File: src/rtl/pool1_out_fifo.sv
`default_nettype none
// ============================================================================
// Module   : pool1_out_fifo
// Purpose  : Elastic buffer between the pool1 output stream and the conv2
//            input. Absorbs words still in flight after backpressure is
//            raised, re-times the stream onto a registered rdy/en/eop
//            handshake, and checks blob framing (length and eop position).
// Revision : 1.0 - initial release
// ============================================================================
module pool1_out_fifo #(
   parameter int DW        = 16,
   parameter int DEPTH     = 32,
   parameter int AW        = 5,
   parameter int SLACK     = 8,
   parameter int FRAME_LEN = 8192,
   parameter int CNT_W     = 14
) (
   input  logic          clk,
   input  logic          rst,
   output logic          blob_din_rdy,
   input  logic          blob_din_en,
   input  logic          blob_din_eop,
   input  logic [DW-1:0] blob_din,
   input  logic          blob_dout_rdy,
   output logic          blob_dout_en,
   output logic          blob_dout_eop,
   output logic [DW-1:0] blob_dout,
   output logic          ovf_err,
   output logic          frame_err
);

   localparam logic [AW:0]      FULL_CNT   = (AW+1)'(DEPTH);
   localparam logic [AW:0]      RDY_THRESH = (AW+1)'(DEPTH - SLACK);
   localparam logic [CNT_W-1:0] FRAME_LAST = CNT_W'(FRAME_LEN - 1);

   // Storage: each entry carries its eop flag in the MSB.
   logic [DW:0]      mem [DEPTH];
   logic [AW-1:0]    wr_ptr;
   logic [AW-1:0]    rd_ptr;
   logic [AW:0]      count;
   logic [AW:0]      count_next;
   logic [CNT_W-1:0] fcnt;

   logic full;
   logic empty;
   logic wr_ok;
   logic pop;

   // Full/empty decisions use the pre-edge count, so a pop never frees a
   // slot for a write in the same cycle.
   always_comb begin
      full       = (count == FULL_CNT);
      empty      = (count == '0);
      wr_ok      = blob_din_en && !full;
      pop        = blob_dout_rdy && !empty;
      count_next = count;
      case ({wr_ok, pop})
         2'b10:   count_next = count + 1'b1;
         2'b01:   count_next = count - 1'b1;
         default: count_next = count;
      endcase
   end

   // Array write; contents are don't-care after reset since pointers clear.
   always_ff @(posedge clk) begin
      if (rst && wr_ok) begin
         mem[wr_ptr] <= {blob_din_eop, blob_din};
      end
   end

   // Pointers, occupancy, registered output port and backpressure.
   always_ff @(posedge clk) begin
      if (!rst) begin
         wr_ptr        <= '0;
         rd_ptr        <= '0;
         count         <= '0;
         blob_din_rdy  <= 1'b0;
         blob_dout_en  <= 1'b0;
         blob_dout_eop <= 1'b0;
         blob_dout     <= '0;
         ovf_err       <= 1'b0;
      end else begin
         if (wr_ok) begin
            wr_ptr <= wr_ptr + 1'b1;
         end
         if (pop) begin
            rd_ptr        <= rd_ptr + 1'b1;
            blob_dout_en  <= 1'b1;
            blob_dout_eop <= mem[rd_ptr][DW];
            blob_dout     <= mem[rd_ptr][DW-1:0];
         end else begin
            blob_dout_en  <= 1'b0;
            blob_dout_eop <= 1'b0;
         end
         count        <= count_next;
         // Dropping rdy while SLACK entries remain covers upstream latency.
         blob_din_rdy <= (count_next <= RDY_THRESH);
         if (blob_din_en && full) begin
            ovf_err <= 1'b1;
         end
      end
   end

   // Frame length check: every offered word counts, even dropped ones.
   always_ff @(posedge clk) begin
      if (!rst) begin
         fcnt      <= '0;
         frame_err <= 1'b0;
      end else if (blob_din_en) begin
         if (blob_din_eop) begin
            if (fcnt != FRAME_LAST) begin
               frame_err <= 1'b1;
            end
            fcnt <= '0;
         end else if (fcnt == FRAME_LAST) begin
            frame_err <= 1'b1;
            fcnt      <= '0;
         end else begin
            fcnt <= fcnt + 1'b1;
         end
      end
   end

endmodule
`default_nettype wire

File: config.mk
export PLATFORM = ihp-sg13g2
export DESIGN_NAME = pool1_out_fifo
export DESIGN_NICKNAME = d
export VERILOG_FILES = /design/src/rtl/pool1_out_fifo.sv
export SDC_FILE = /design/constraint.sdc
export NUM_CORES = 1
export LEC_CHECK = 0
export BUFFER_PORTS_ARGS = -buffer_cell sg13g2_buf_4
export CELL_PAD_IN_SITES_DETAIL_PLACEMENT = 1
export CELL_PAD_IN_SITES_GLOBAL_PLACEMENT = 2
export CORE_ASPECT_RATIO = 1.75
export CORE_MARGIN = 20
export CORE_UTILIZATION = 40
export CTS_CLUSTER_DIAMETER = 40
export CTS_CLUSTER_SIZE = 8
export DETAILED_ROUTE_END_ITERATION = 10
export GPL_TIMING_DRIVEN = 0
export PLACE_DENSITY_LB_ADDON = 0.1
export SYNTH_ARGS = -nofsm -noshare
export SYNTH_HDL_FRONTEND = slang
export SYNTH_SLANG_ARGS = --single-unit
File: constraint.sdc
create_clock -name clk -period 1.3 [get_ports clk]
set_input_delay 0.065 -clock clk [delete_from_list [all_inputs] [get_ports clk]]
set_output_delay 0.065 -clock clk [all_outputs]
set_load 0.005 [all_outputs]
==> flow_summary_export.csv, run 1 <==
group,metric,value,unit
placed_design,dpl_cell_area,57800,um2
floorplan,pin_count,42,
critical_path,crit_path_start_kind,"register",
global_routing,gr-total-overflow,0,
pwr,p_per_area,757,nW/um2
clock_tree,cts_buffer_depth,3,
hold_path,min_path_type,"input port to register",
floorplan,taps,0,
outcome,status,"finished, violations left",
sta,max_slew_margin,87.8,%
finish,design_area,73900,um2
placed_design,place.detailed.hpwl,112000,um
finish,final_cells,3173,
clock_tree,cts.sinks,600,
logic_synthesis,synth_warnings,1,
routing,routed_wl,160000,um
finish,final_nets,3105,
logic_synthesis,synth_area_per_cell,26.8,um2
logic_synthesis,syn_inst,1923,
routing,wl_metal4,9590,um
critical_path,required,1.52,ns
clock_tree,cts.reportedPaths.clkPinSlew,0.02,ns
routing,post_drt_via_cell_ratio,6.32,
logic_synthesis,yosys_most_used_dff,"dfrbpq_1",
critical_path,timing_worst_setup_path_type,"register to register",
logic_synthesis,ys_seq_elements,600,
routing,route.detailed.wl_per_inst,50.6,um
clock_tree,cts_root_buf,"buf_16",
sta,final.setup_skew,0.00809,ns
logic_synthesis,syn_area,51600,um2
global_routing,antenna_found_initial,4,
floorplan,die_h,515,um
clock_tree,cts_tree,"built",
routing,dr.pass1.iters,5,
routing,highest_layer,"Metal5",
critical_path,worst_setup_path_end_kind,"register",
global_routing,grt_util_all_layers,12.7,%
critical_path,cp_max_fo,8,
sta,rsz0062_at_grt,"yes",
placed_design,portBuffers,21,
global_routing,grt_max_degree,17,
logic_synthesis,yosysUniqueCellTypes,36,
routing,antenna_left,0,
floorplan,die_x,312,um
global_routing,grt_pass1_wl,210000,um
floorplan,num_rows,125,
sta,min_period,1.60,ns
job,drv_cap,0,
sta,layout_setup_ws,-0.301,ns
sta,fmax,625,MHz
critical_path,arrival,1.82,ns
clock_tree,clock_latency,0.35,ns
floorplan,die-area,161000,um2
sta,drv_fanout,1,
clock_tree,numCtsBuffers,120,
logic_synthesis,ys_seq_area_share,57.0,%
sta,hold_viol,0,
pwr,ir_drop,12.9,mV
placed_design,routabilityCongestion,0.476,
routing,drt-initial-drc-count,1592,
global_routing,grt_pass1_vias,19800,
outcome,violations,"max-fanout violations, negative setup slack",
finish,drive_gt1_share,20.8,%
routing,vias,20000,
sta,min_period_over_period,123,%
sta,setup_viol,567,
pwr,p_leak,3860,nW
floorplan,coreArea,128000,um2
routing,drc,0,
sta,tightest_slew,0.305,ns
placed_design,placed_cells,2682,
finish,area_growth,43.3,%
routing,wl_metal3,57800,um
sta,slew_violations,0,
finish,fillCellCount,7065,
routing,drt-metal2-wl,93000,um
floorplan,initial_core_util,40.3,%
clock_tree,htreeDepth,4,
==> flip-flops by register name (all words and copies together), names as in the netlist, named ones only <==
signal / flops
wr_ptr: 5
blob_dout: 16
mem: 544
blob_dout_eop: 1
fcnt: 14
frame_err: 1
count: 6
blob_dout_en: 1
ovf_err: 1
rd_ptr: 5
blob_din_rdy: 1
==> cell type report <==
type | instances | area (um2) | share of cell area (%)
sequential | 600 | 29400 | 39.8
multi-input combinational | 1076 | 19300 | 26.2
timing repair buffer | 461 | 9470 | 12.8
clock buffer | 156 | 6580 | 8.89
tie | 600 | 4350 | 5.89
buffer | 209 | 4290 | 5.81
clock inverter | 54 | 406 | 0.550
inverter | 16 | 102 | 0.137
antenna | 1 | 5.44 | 0.00736
==> stage by stage <==
| step | utilization (%) | hold slack (ns) | setup WS, ns | setup TNS [ns] | total power, mW |
|---|---|---|---|---|---|
| after detailed placement | 45.1 | 0.281 | -2.21 | -313.05 | 30.9 |
| after floorplan | - | 0.220 | -0.0842 | -15.30 | 29.3 |
| after global placement | 44.3 | 0.274 | -0.772 | -142.57 | 30.6 |
| final | 57.7 | 0.0659 | -0.301 | -104.12 | 56.0 |
| after global routing | 57.7 | 0.0222 | -0.445 | -169.50 | 57.2 |
| after CTS | 55.0 | 0.00412 | -0.331 | -95.44 | 55.7 |
==> routing by layer <==
| metal | up-vias | global-route usage, % |
|---|---|---|
| Metal1 | 9445 | - |
| Metal2 | 9920 | 35.1 |
| Metal3 | 672 | 16.5 |
| Metal4 | 8 | 1.18 |
| Metal5 | - | 0 |
==> path summary, 6_finish.rpt <==
path	startpoint	endpoint	slack, ns	depth (start not counted)
worst min register to register	fcnt[13]$_SDFFE_PN0P_	fcnt[13]$_SDFFE_PN0P_	0.29	2
worst max register to register	count[0]$_SDFF_PN0_	mem[23][4]$_DFFE_PP_	-0.30	12
worst max-delay path	count[0]$_SDFF_PN0_	mem[23][4]$_DFFE_PP_	-0.30	12
worst min-delay path	rst	ovf_err$_SDFFE_PN0P_	0.07	4
==> Yosys cell counts (8+ instances only) <==
master / n / area (um2)
nand3_1: 23 / 209
nor4_1: 8 / 87.1
nor3_1: 15 / 136
nand2b_1: 48 / 435
a22oi_1: 18 / 195
buf_2: 38 / 345
and2_1: 17 / 154
nand2_1: 41 / 298
xor2_1: 8 / 116
buf_1: 102 / 740
mux4_1: 140 / 5330
a21o_1: 12 / 152
xnor2_1: 11 / 160
nand4_1: 14 / 152
nor2_1: 58 / 421
mux2_1: 557 / 10100
inv_1: 15 / 81.6
buf_8: 55 / 1300
o21ai_1: 50 / 454
a21oi_1: 19 / 172
dfrbpq_1: 600 / 29400
buf_4: 30 / 435
nor2b_1: 10 / 90.7
==> layout by cell type, fill, tap and decap left out, types with 13 or more instances in the layout <==
master	n
nand2_1	24
nand2_2	21
nand4_1	14
mux4_1	140
inv_2	27
buf_16	293
buf_2	44
nand3_1	23
inv_1	30
buf_1	262
a22oi_1	18
buf_4	53
tiehi	600
and2_1	15
o21ai_1	50
nor3_1	13
nand2b_1	48
buf_8	156
dlygate4sd3_1	18
mux2_1	557
dfrbpq_1	594
nor2_1	46
==> worst max-delay path, cell delays in order (launching register included) <==
cell and delay (ns):
dfrbpq_1 0.18, buf_8 0.08, or4_1 0.21, o21ai_1 0.12, buf_4 0.15, nor3_2 0.04, buf_8 0.10, nand3_1 0.07
buf_8 0.12, buf_2 0.10, buf_8 0.07, buf_16 0.07, mux2_1 0.16
==> cells by family (layout without fill, tap and decap cells) <==
| kind of cell | Yosys count | count (layout) | share of synthesized area (%) |
|---|---|---|---|
| xor gates and xnor gates | 19 | 19 | 0.534 |
| buffers and inverters | 246 | 896 | 6.07 |
| DFF | 600 | 600 | 57.0 |
| other | 1 | 601 | 0.0141 |
| and+or+nand+nor | 255 | 255 | 4.46 |
| muxes | 697 | 697 | 29.9 |
| AOI/OAI and AO/OA | 105 | 105 | 2.06 |
==> report_power, final <==
group	internal, mW	total [mW]	switching [mW]
Combinational	3.49	6.05	2.56
Clock	16.3	23.5	7.22
Sequential	26.1	26.4	0.328
==> repair_timing <==
action / in CTS / in global routing
hold buffers: 18 / 0
endpoints found under the hold margin: 46 / 0
setup buffers: 127 / 167
setup endpoints to repair: 573 / 577
pin swaps: 51 / 31
gates resized for setup: 475 / 208
Power figures use the tool's default switching activity.
==> run 2: changes to the inputs <==
--- a/config.mk
+++ b/config.mk
@@ -6,8 +6,6 @@
 export NUM_CORES = 1
 export LEC_CHECK = 0
 export BUFFER_PORTS_ARGS = -buffer_cell sg13g2_buf_4
-export CELL_PAD_IN_SITES_DETAIL_PLACEMENT = 1
-export CELL_PAD_IN_SITES_GLOBAL_PLACEMENT = 2
 export CORE_ASPECT_RATIO = 1.75
 export CORE_MARGIN = 20
 export CORE_UTILIZATION = 40
@@ -16,6 +14,7 @@
 export DETAILED_ROUTE_END_ITERATION = 10
 export GPL_TIMING_DRIVEN = 0
 export PLACE_DENSITY_LB_ADDON = 0.1
+export SLEW_MARGIN = 20
 export SYNTH_ARGS = -nofsm -noshare
 export SYNTH_HDL_FRONTEND = slang
 export SYNTH_SLANG_ARGS = --single-unit
==> run 2 against run 1 <==
The flow still finishes with violations (max-fanout violations, negative setup slack); first-iteration DRC count grew 10%; maximum frequency grew 1.6%; clock skew grew 0.0057 ns; global-route usage shrank 0.47 points; utilization shrank 0.31 points; critical path depth grew 1; flip-flop and latch count is the same; non-clock buffer count shrank 44; register-to-register slack gained 0.03 ns; power shrank 1.3%; worst hold slack gained 0.047 ns; die area is the same; largest power group unchanged.
==> flow_summary_export.csv, run 2 (same netlist as run 1, synthesis figures left out) <==
group,metric,value,unit
pwr,ir_drop,16.2,mV
hold_path,min_path_type,"input port to register",
clock_tree,cts.sinks,600,
sta,rsz0062_at_grt,"yes",
floorplan,num_rows,125,
job,drv_cap,0,
routing,routed_wl,153000,um
routing,route.detailed.wl_per_inst,48.7,um
critical_path,required,1.53,ns
global_routing,grt_util_all_layers,12.2,%
routing,wl_metal4,9800,um
floorplan,die_h,515,um
global_routing,grt_pass1_vias,19600,
routing,antenna_left,0,
sta,min_period_over_period,121,%
routing,post_drt_via_cell_ratio,6.31,
floorplan,taps,0,
global_routing,antenna_found_initial,2,
sta,tightest_slew,0.324,ns
clock_tree,clock_latency,0.35,ns
sta,min_period,1.58,ns
clock_tree,numCtsBuffers,122,
routing,drt-initial-drc-count,1751,
global_routing,grt_pass1_wl,202000,um
critical_path,rrSetupSlack,-0.28,ns
global_routing,grt_max_degree,17,
clock_tree,cts.reportedPaths.clkPinSlew,0.02,ns
finish,largestRegisters,"mem (544), blob_dout (16), fcnt (14)",
sta,fmax,635,MHz
floorplan,coreArea,128000,um2
clock_tree,cts_tree,"built",
clock_tree,cts_buffer_depth,3,
floorplan,die_x,312,um
sta,slew_violations,0,
sta,drv_fanout,2,
outcome,status,"finished, violations left",
floorplan,die-area,161000,um2
placed_design,routabilityCongestion,0.477,
critical_path,worst_setup_path_end_kind,"register",
sta,layout_setup_ws,-0.275,ns
floorplan,pin_count,42,
global_routing,gr-total-overflow,0,
finish,drive_gt1_share,20.3,%
critical_path,arrival,1.81,ns
routing,vias,19700,
placed_design,portBuffers,21,
finish,final_nets,3063,
finish,design_area,73600,um2
finish,max_flop_register,"mem",
placed_design,place.detailed.hpwl,109000,um
pwr,p_leak,4150,nW
placed_design,pre_cts_ws,-2.21,ns
pwr,p_per_area,751,nW/um2
clock_tree,htreeDepth,4,
floorplan,initial_core_util,40.3,%
finish,mostFrequentLayoutCells,"600 x tiehi, 591 x dfrbpq_1, 557 x mux2_1, 299 x buf_16, 234 x buf_1",
sta,hold_viol,0,
sta,max_slew_margin,87.1,%
placed_design,dpl_cell_area,57800,um2
routing,drc,0,
finish,layout_commonest_cell,"tiehi",
outcome,violations,"max-fanout violations, negative setup slack",
routing,dr.pass1.iters,5,
sta,final.setup_skew,0.0138,ns
sta,setup_viol,565,
finish,largest_reg_flops,544,
clock_tree,cts_root_buf,"buf_16",
routing,drt-metal2-wl,86500,um
finish,area_growth,42.5,%
critical_path,cp_max_fo,7,
critical_path,timing_worst_setup_path_type,"register to register",
finish,fillCellCount,6197,
critical_path,crit_path_start_kind,"register",
routing,wl_metal3,56100,um
run 2: changes by cell type in the layout (fill, tap and decap cells not counted), moves of 3 or more:
| cell | change |
|---|---|
| a21oi_1 | +3 |
| a21oi_2 | -3 |
| antennanp | +3 |
| buf_1 | -28 |
| buf_16 | +6 |
| buf_2 | -9 |
| buf_8 | -15 |
| dfrbpq_1 | -3 |
| dfrbpq_2 | +3 |
| nor4_1 | +3 |
| nor4_2 | -3 |
run 2: what timing repair did:
action / in CTS / in global routing
setup endpoints to repair: 572 / 577
hold buffers: 20 / 0
pin swaps: 67 / 19
resized for setup: 531 / 140
hold endpoints to repair: 43 / 0
setup buffers: 144 / 100
run 2: worst max-delay path, stage by stage, from the launching register on:
cell and delay, ns:
dfrbpq_2 0.19, buf_8 0.07, buf_2 0.11, nor2b_2 0.05, a21oi_2 0.13, nand4_1 0.13
buf_2 0.12, buf_2 0.08, nor2_2 0.07, buf_8 0.11, buf_16 0.08, buf_1 0.08
buf_8 0.09, mux2_1 0.15
run 2: report_power, final:
group	total [mW]	internal (mW)	switching (mW)
logic	5.59	3.17	2.42
registers	26.4	26.1	0.309
clock network	23.3	16.2	7.09
run 2: stage by stage:
stage | total power [mW] | hold slack (ns) | TNS [ns] | utilization [%] | std cells
after floorplan | 29.3 | 0.220 | -15.30 | - | 2522
after detailed placement | 30.9 | 0.272 | -305.43 | 45.1 | 2682
after CTS | 55.2 | 0.0473 | -92.01 | 55.5 | 3038
after global placement | 30.6 | 0.273 | -130.08 | 44.3 | 2543
after global routing | 56.4 | 0.0722 | -143.09 | 57.4 | 3130
final | 55.3 | 0.113 | -78.33 | 57.4 | 3130
run 2: path summary, 6_finish.rpt:
path                                       startpoint                endpoint  cells after the start
worst max-delay path              count[4]$_SDFF_PN0_    mem[26][7]$_DFFE_PP_                     13
worst max register to register    count[4]$_SDFF_PN0_    mem[26][7]$_DFFE_PP_                     13
worst min register to register  fcnt[13]$_SDFFE_PN0P_   fcnt[13]$_SDFFE_PN0P_                      2
worst min-delay path                    blob_dout_rdy  rd_ptr[1]$_SDFFE_PN0P_                      5
run 2: layer usage:
layer,vias to the layer above,track usage (%),part of all wire [%]
Metal4,16,2.07,6.4
Metal3,713,16.2,37
Metal2,9657,32.5,57
Metal1,9357,-,-
Metal5,-,0,0.086
run 2: layout make-up:
cell class | instances | area [um2] | area share (%)
Sequential cell | 600 | 29400 | 40.0
Timing Repair Buffer | 416 | 8860 | 12.0
Tie cell | 600 | 4350 | 5.92
Clock inverter | 54 | 397 | 0.540
Antenna cell | 4 | 21.8 | 0.0296
Buffer | 210 | 4580 | 6.23
Multi-Input combinational cell | 1076 | 19300 | 26.2
Clock buffer | 154 | 6530 | 8.88
Inverter | 16 | 90.7 | 0.123
==> run 3: changes to the inputs <==
--- a/config.mk
+++ b/config.mk
@@ -8,12 +8,13 @@
 export BUFFER_PORTS_ARGS = -buffer_cell sg13g2_buf_4
 export CORE_ASPECT_RATIO = 1.75
 export CORE_MARGIN = 20
-export CORE_UTILIZATION = 40
+export CORE_UTILIZATION = 50
 export CTS_CLUSTER_DIAMETER = 40
 export CTS_CLUSTER_SIZE = 8
 export DETAILED_ROUTE_END_ITERATION = 10
 export GPL_TIMING_DRIVEN = 0
-export PLACE_DENSITY_LB_ADDON = 0.1
+export HOLD_SLACK_MARGIN = 0.1
+export PLACE_DENSITY = 0.71
 export SLEW_MARGIN = 20
 export SYNTH_ARGS = -nofsm -noshare
 export SYNTH_HDL_FRONTEND = slang
==> run 3 against run 2 <==
The flow still finishes with violations (max-fanout violations, negative setup slack); sequential power is essentially flat; final area is 0.48% higher; routed wire length is 1.3% higher.
==> flow_summary_export.csv, run 3 (same netlist as run 1, synthesis figures left out) <==
group,metric,value,unit
outcome,status,"finished, violations left",
outcome,violations,"max-fanout violations, negative setup slack",
clock_tree,cts.reportedPaths.clkPinSlew,0.02,ns
finish,largest_reg_flops,544,
routing,dr.pass1.iters,4,
finish,fillCellCount,3617,
sta,hold_viol,0,
sta,min_period_over_period,130,%
floorplan,num_rows,111,
sta,setup_viol,578,
critical_path,cp_max_fo,8,
placed_design,pre_cts_ws,-2.06,ns
clock_tree,cts_tree,"built",
critical_path,cp_common_cell,"buf_8",
floorplan,die_x,283,um
sta,tightest_slew,0.306,ns
clock_tree,numCtsBuffers,109,
global_routing,grt_max_degree,17,
critical_path,crit_chain,"buf_4 -> dlygate4sd3_1 -> inv_4 -> a21oi_2 -> nand4_1 -> buf_2 -> buf_8 -> nor2_2 -> buf_8 -> buf_2 -> buf_8 -> buf_16 -> mux2_1",
routing,post_drt_via_cell_ratio,6.80,
critical_path,required,1.51,ns
finish,final_nets,3096,
finish,drive_gt1_share,20.2,%
critical_path,arrival,1.91,ns
sta,slew_violations,0,
critical_path,r2r_cells,16,
global_routing,grt_pass1_wl,196000,um
clock_tree,htreeDepth,4,
global_routing,grt_pass1_vias,19900,
clock_tree,clock_latency,0.34,ns
placed_design,placed_cells,2682,
routing,wl_metal4,18300,um
routing,vias,21300,
floorplan,pin_count,42,
clock_tree,cts_buffer_depth,3,
sta,layout_setup_ws,-0.391,ns
hold_path,hold_path_depth,6,
finish,largestRegisters,"mem (544), blob_dout (16), fcnt (14)",
pwr,finalPower,52.9,mW
floorplan,coreArea,102000,um2
routing,wl_metal3,55100,um
sta,max_slew_margin,87.8,%
floorplan,taps,0,
global_routing,grt_util_all_layers,14.2,%
sta,rsz0062_at_grt,"yes",
critical_path,cp_slowest_stage_delay,0.48,ns
finish,multi_input_area,19300,um2
job,drv_cap,0,
finish,design_area,73900,um2
routing,drc,0,
finish,mostFrequentLayoutCells,"600 x tiehi, 592 x dfrbpq_1, 557 x mux2_1, 302 x buf_16, 246 x buf_1",
sta,fmax,591,MHz
routing,route.detailed.wl_per_inst,49.4,um
finish,final_cells,3126,
routing,drt-metal2-wl,80900,um
finish,max_flop_register,"mem",
finish,diodes,0,
routing,drt-initial-drc-count,2174,
finish,layout_commonest_cell,"tiehi",
placed_design,routabilityCongestion,0.477,
critical_path,worst_setup_path_end_kind,"register",
routing,antenna_left,0,
critical_path,critPathSlowestCell,"dlygate4sd3_1",
pwr,p_leak,2580,nW
clock_tree,cts_root_buf,"buf_16",
finish,fin_util,72.7,%
sta,min_period,1.69,ns
hold_path,min_path_type,"input port to register",
pwr,ir_drop,13.1,mV
global_routing,gr-total-overflow,0,
critical_path,timing_worst_setup_path_type,"input port to register",
floorplan,die_h,465,um
floorplan,initial_core_util,50.7,%
finish,seqCellArea,29400,um2
global_routing,antenna_found_initial,1,
placed_design,portBuffers,21,
placed_design,dpl_cell_area,57800,um2
pwr,p_per_area,716,nW/um2
routing,routed_wl,154000,um
sta,final.setup_skew,0.0114,ns
clock_tree,cts.sinks,600,
finish,area_growth,43.2,%
sta,drv_fanout,1,
placed_design,place.detailed.hpwl,99800,um
floorplan,die-area,132000,um2
critical_path,crit_path_start_kind,"input port",
[run 3: cell type report]
| type | instances | area share [%] |
|---|---|---|
| clock inverter | 29 | 0.292 |
| multi-input combinational | 1076 | 26.2 |
| clock buffer | 133 | 7.69 |
| inverter | 16 | 0.164 |
| timing repair buffer | 459 | 13.9 |
| buffer | 213 | 6.09 |
| tie | 600 | 5.89 |
| sequential | 600 | 39.8 |
[run 3: critical path, delay by kind of cell]
| kind | cells | cell delay, ns |
|---|---|---|
| multiplexers | 1 | 0.16 |
| AND/OR/NAND/NOR | 2 | 0.29 |
| buffers and inverters | 9 | 1.24 |
| AO/OA/AOI/OAI | 1 | 0.13 |
[run 3: timing repair]
| action | 4_1_cts | 5_1_grt |
|---|---|---|
| setup buffers | 135 | 154 |
| endpoints found under the setup margin | 573 | 579 |
| hold buffers | 22 | 0 |
| pin swaps | 56 | 41 |
| hold endpoints to repair | 132 | 0 |
| gates resized for setup | 507 | 236 |
[run 3: path summary, 6_finish.rpt]
kind,slack [ns],end,from
hold reg to reg,0.29,fcnt[13]$_SDFFE_PN0P_,fcnt[13]$_SDFFE_PN0P_
setup / recovery,-0.39,mem[30][0]$_DFFE_PP_,blob_din_en
setup reg to reg,-0.36,blob_din_rdy$_SDFF_PN0_,count[4]$_SDFF_PN0_
hold / removal,0.17,fcnt[8]$_SDFFE_PN0P_,blob_din_en
[run 3: through the flow]
step,setup TNS (ns),hold WS [ns]
after CTS,-92.65,0.101
after detailed placement,-296.46,0.283
after floorplan,-15.30,0.220
final,-143.99,0.173
after global routing,-186.66,0.124
after global placement,-118.72,0.273
[run 3: report_power, final]
part	internal, mW	switching [mW]
clock	14.1	6.65
combinational	3.25	2.52
sequential	26.1	0.342
[run 3: metal layers]
metal   up-vias  GRT usage (%)  part of all wire [%]
Metal2    10600           38.0                    52
Metal1     9384              -                     -
Metal5        -              0                 0.050
Metal4       18           2.93                    12
Metal3     1253           18.4                    36
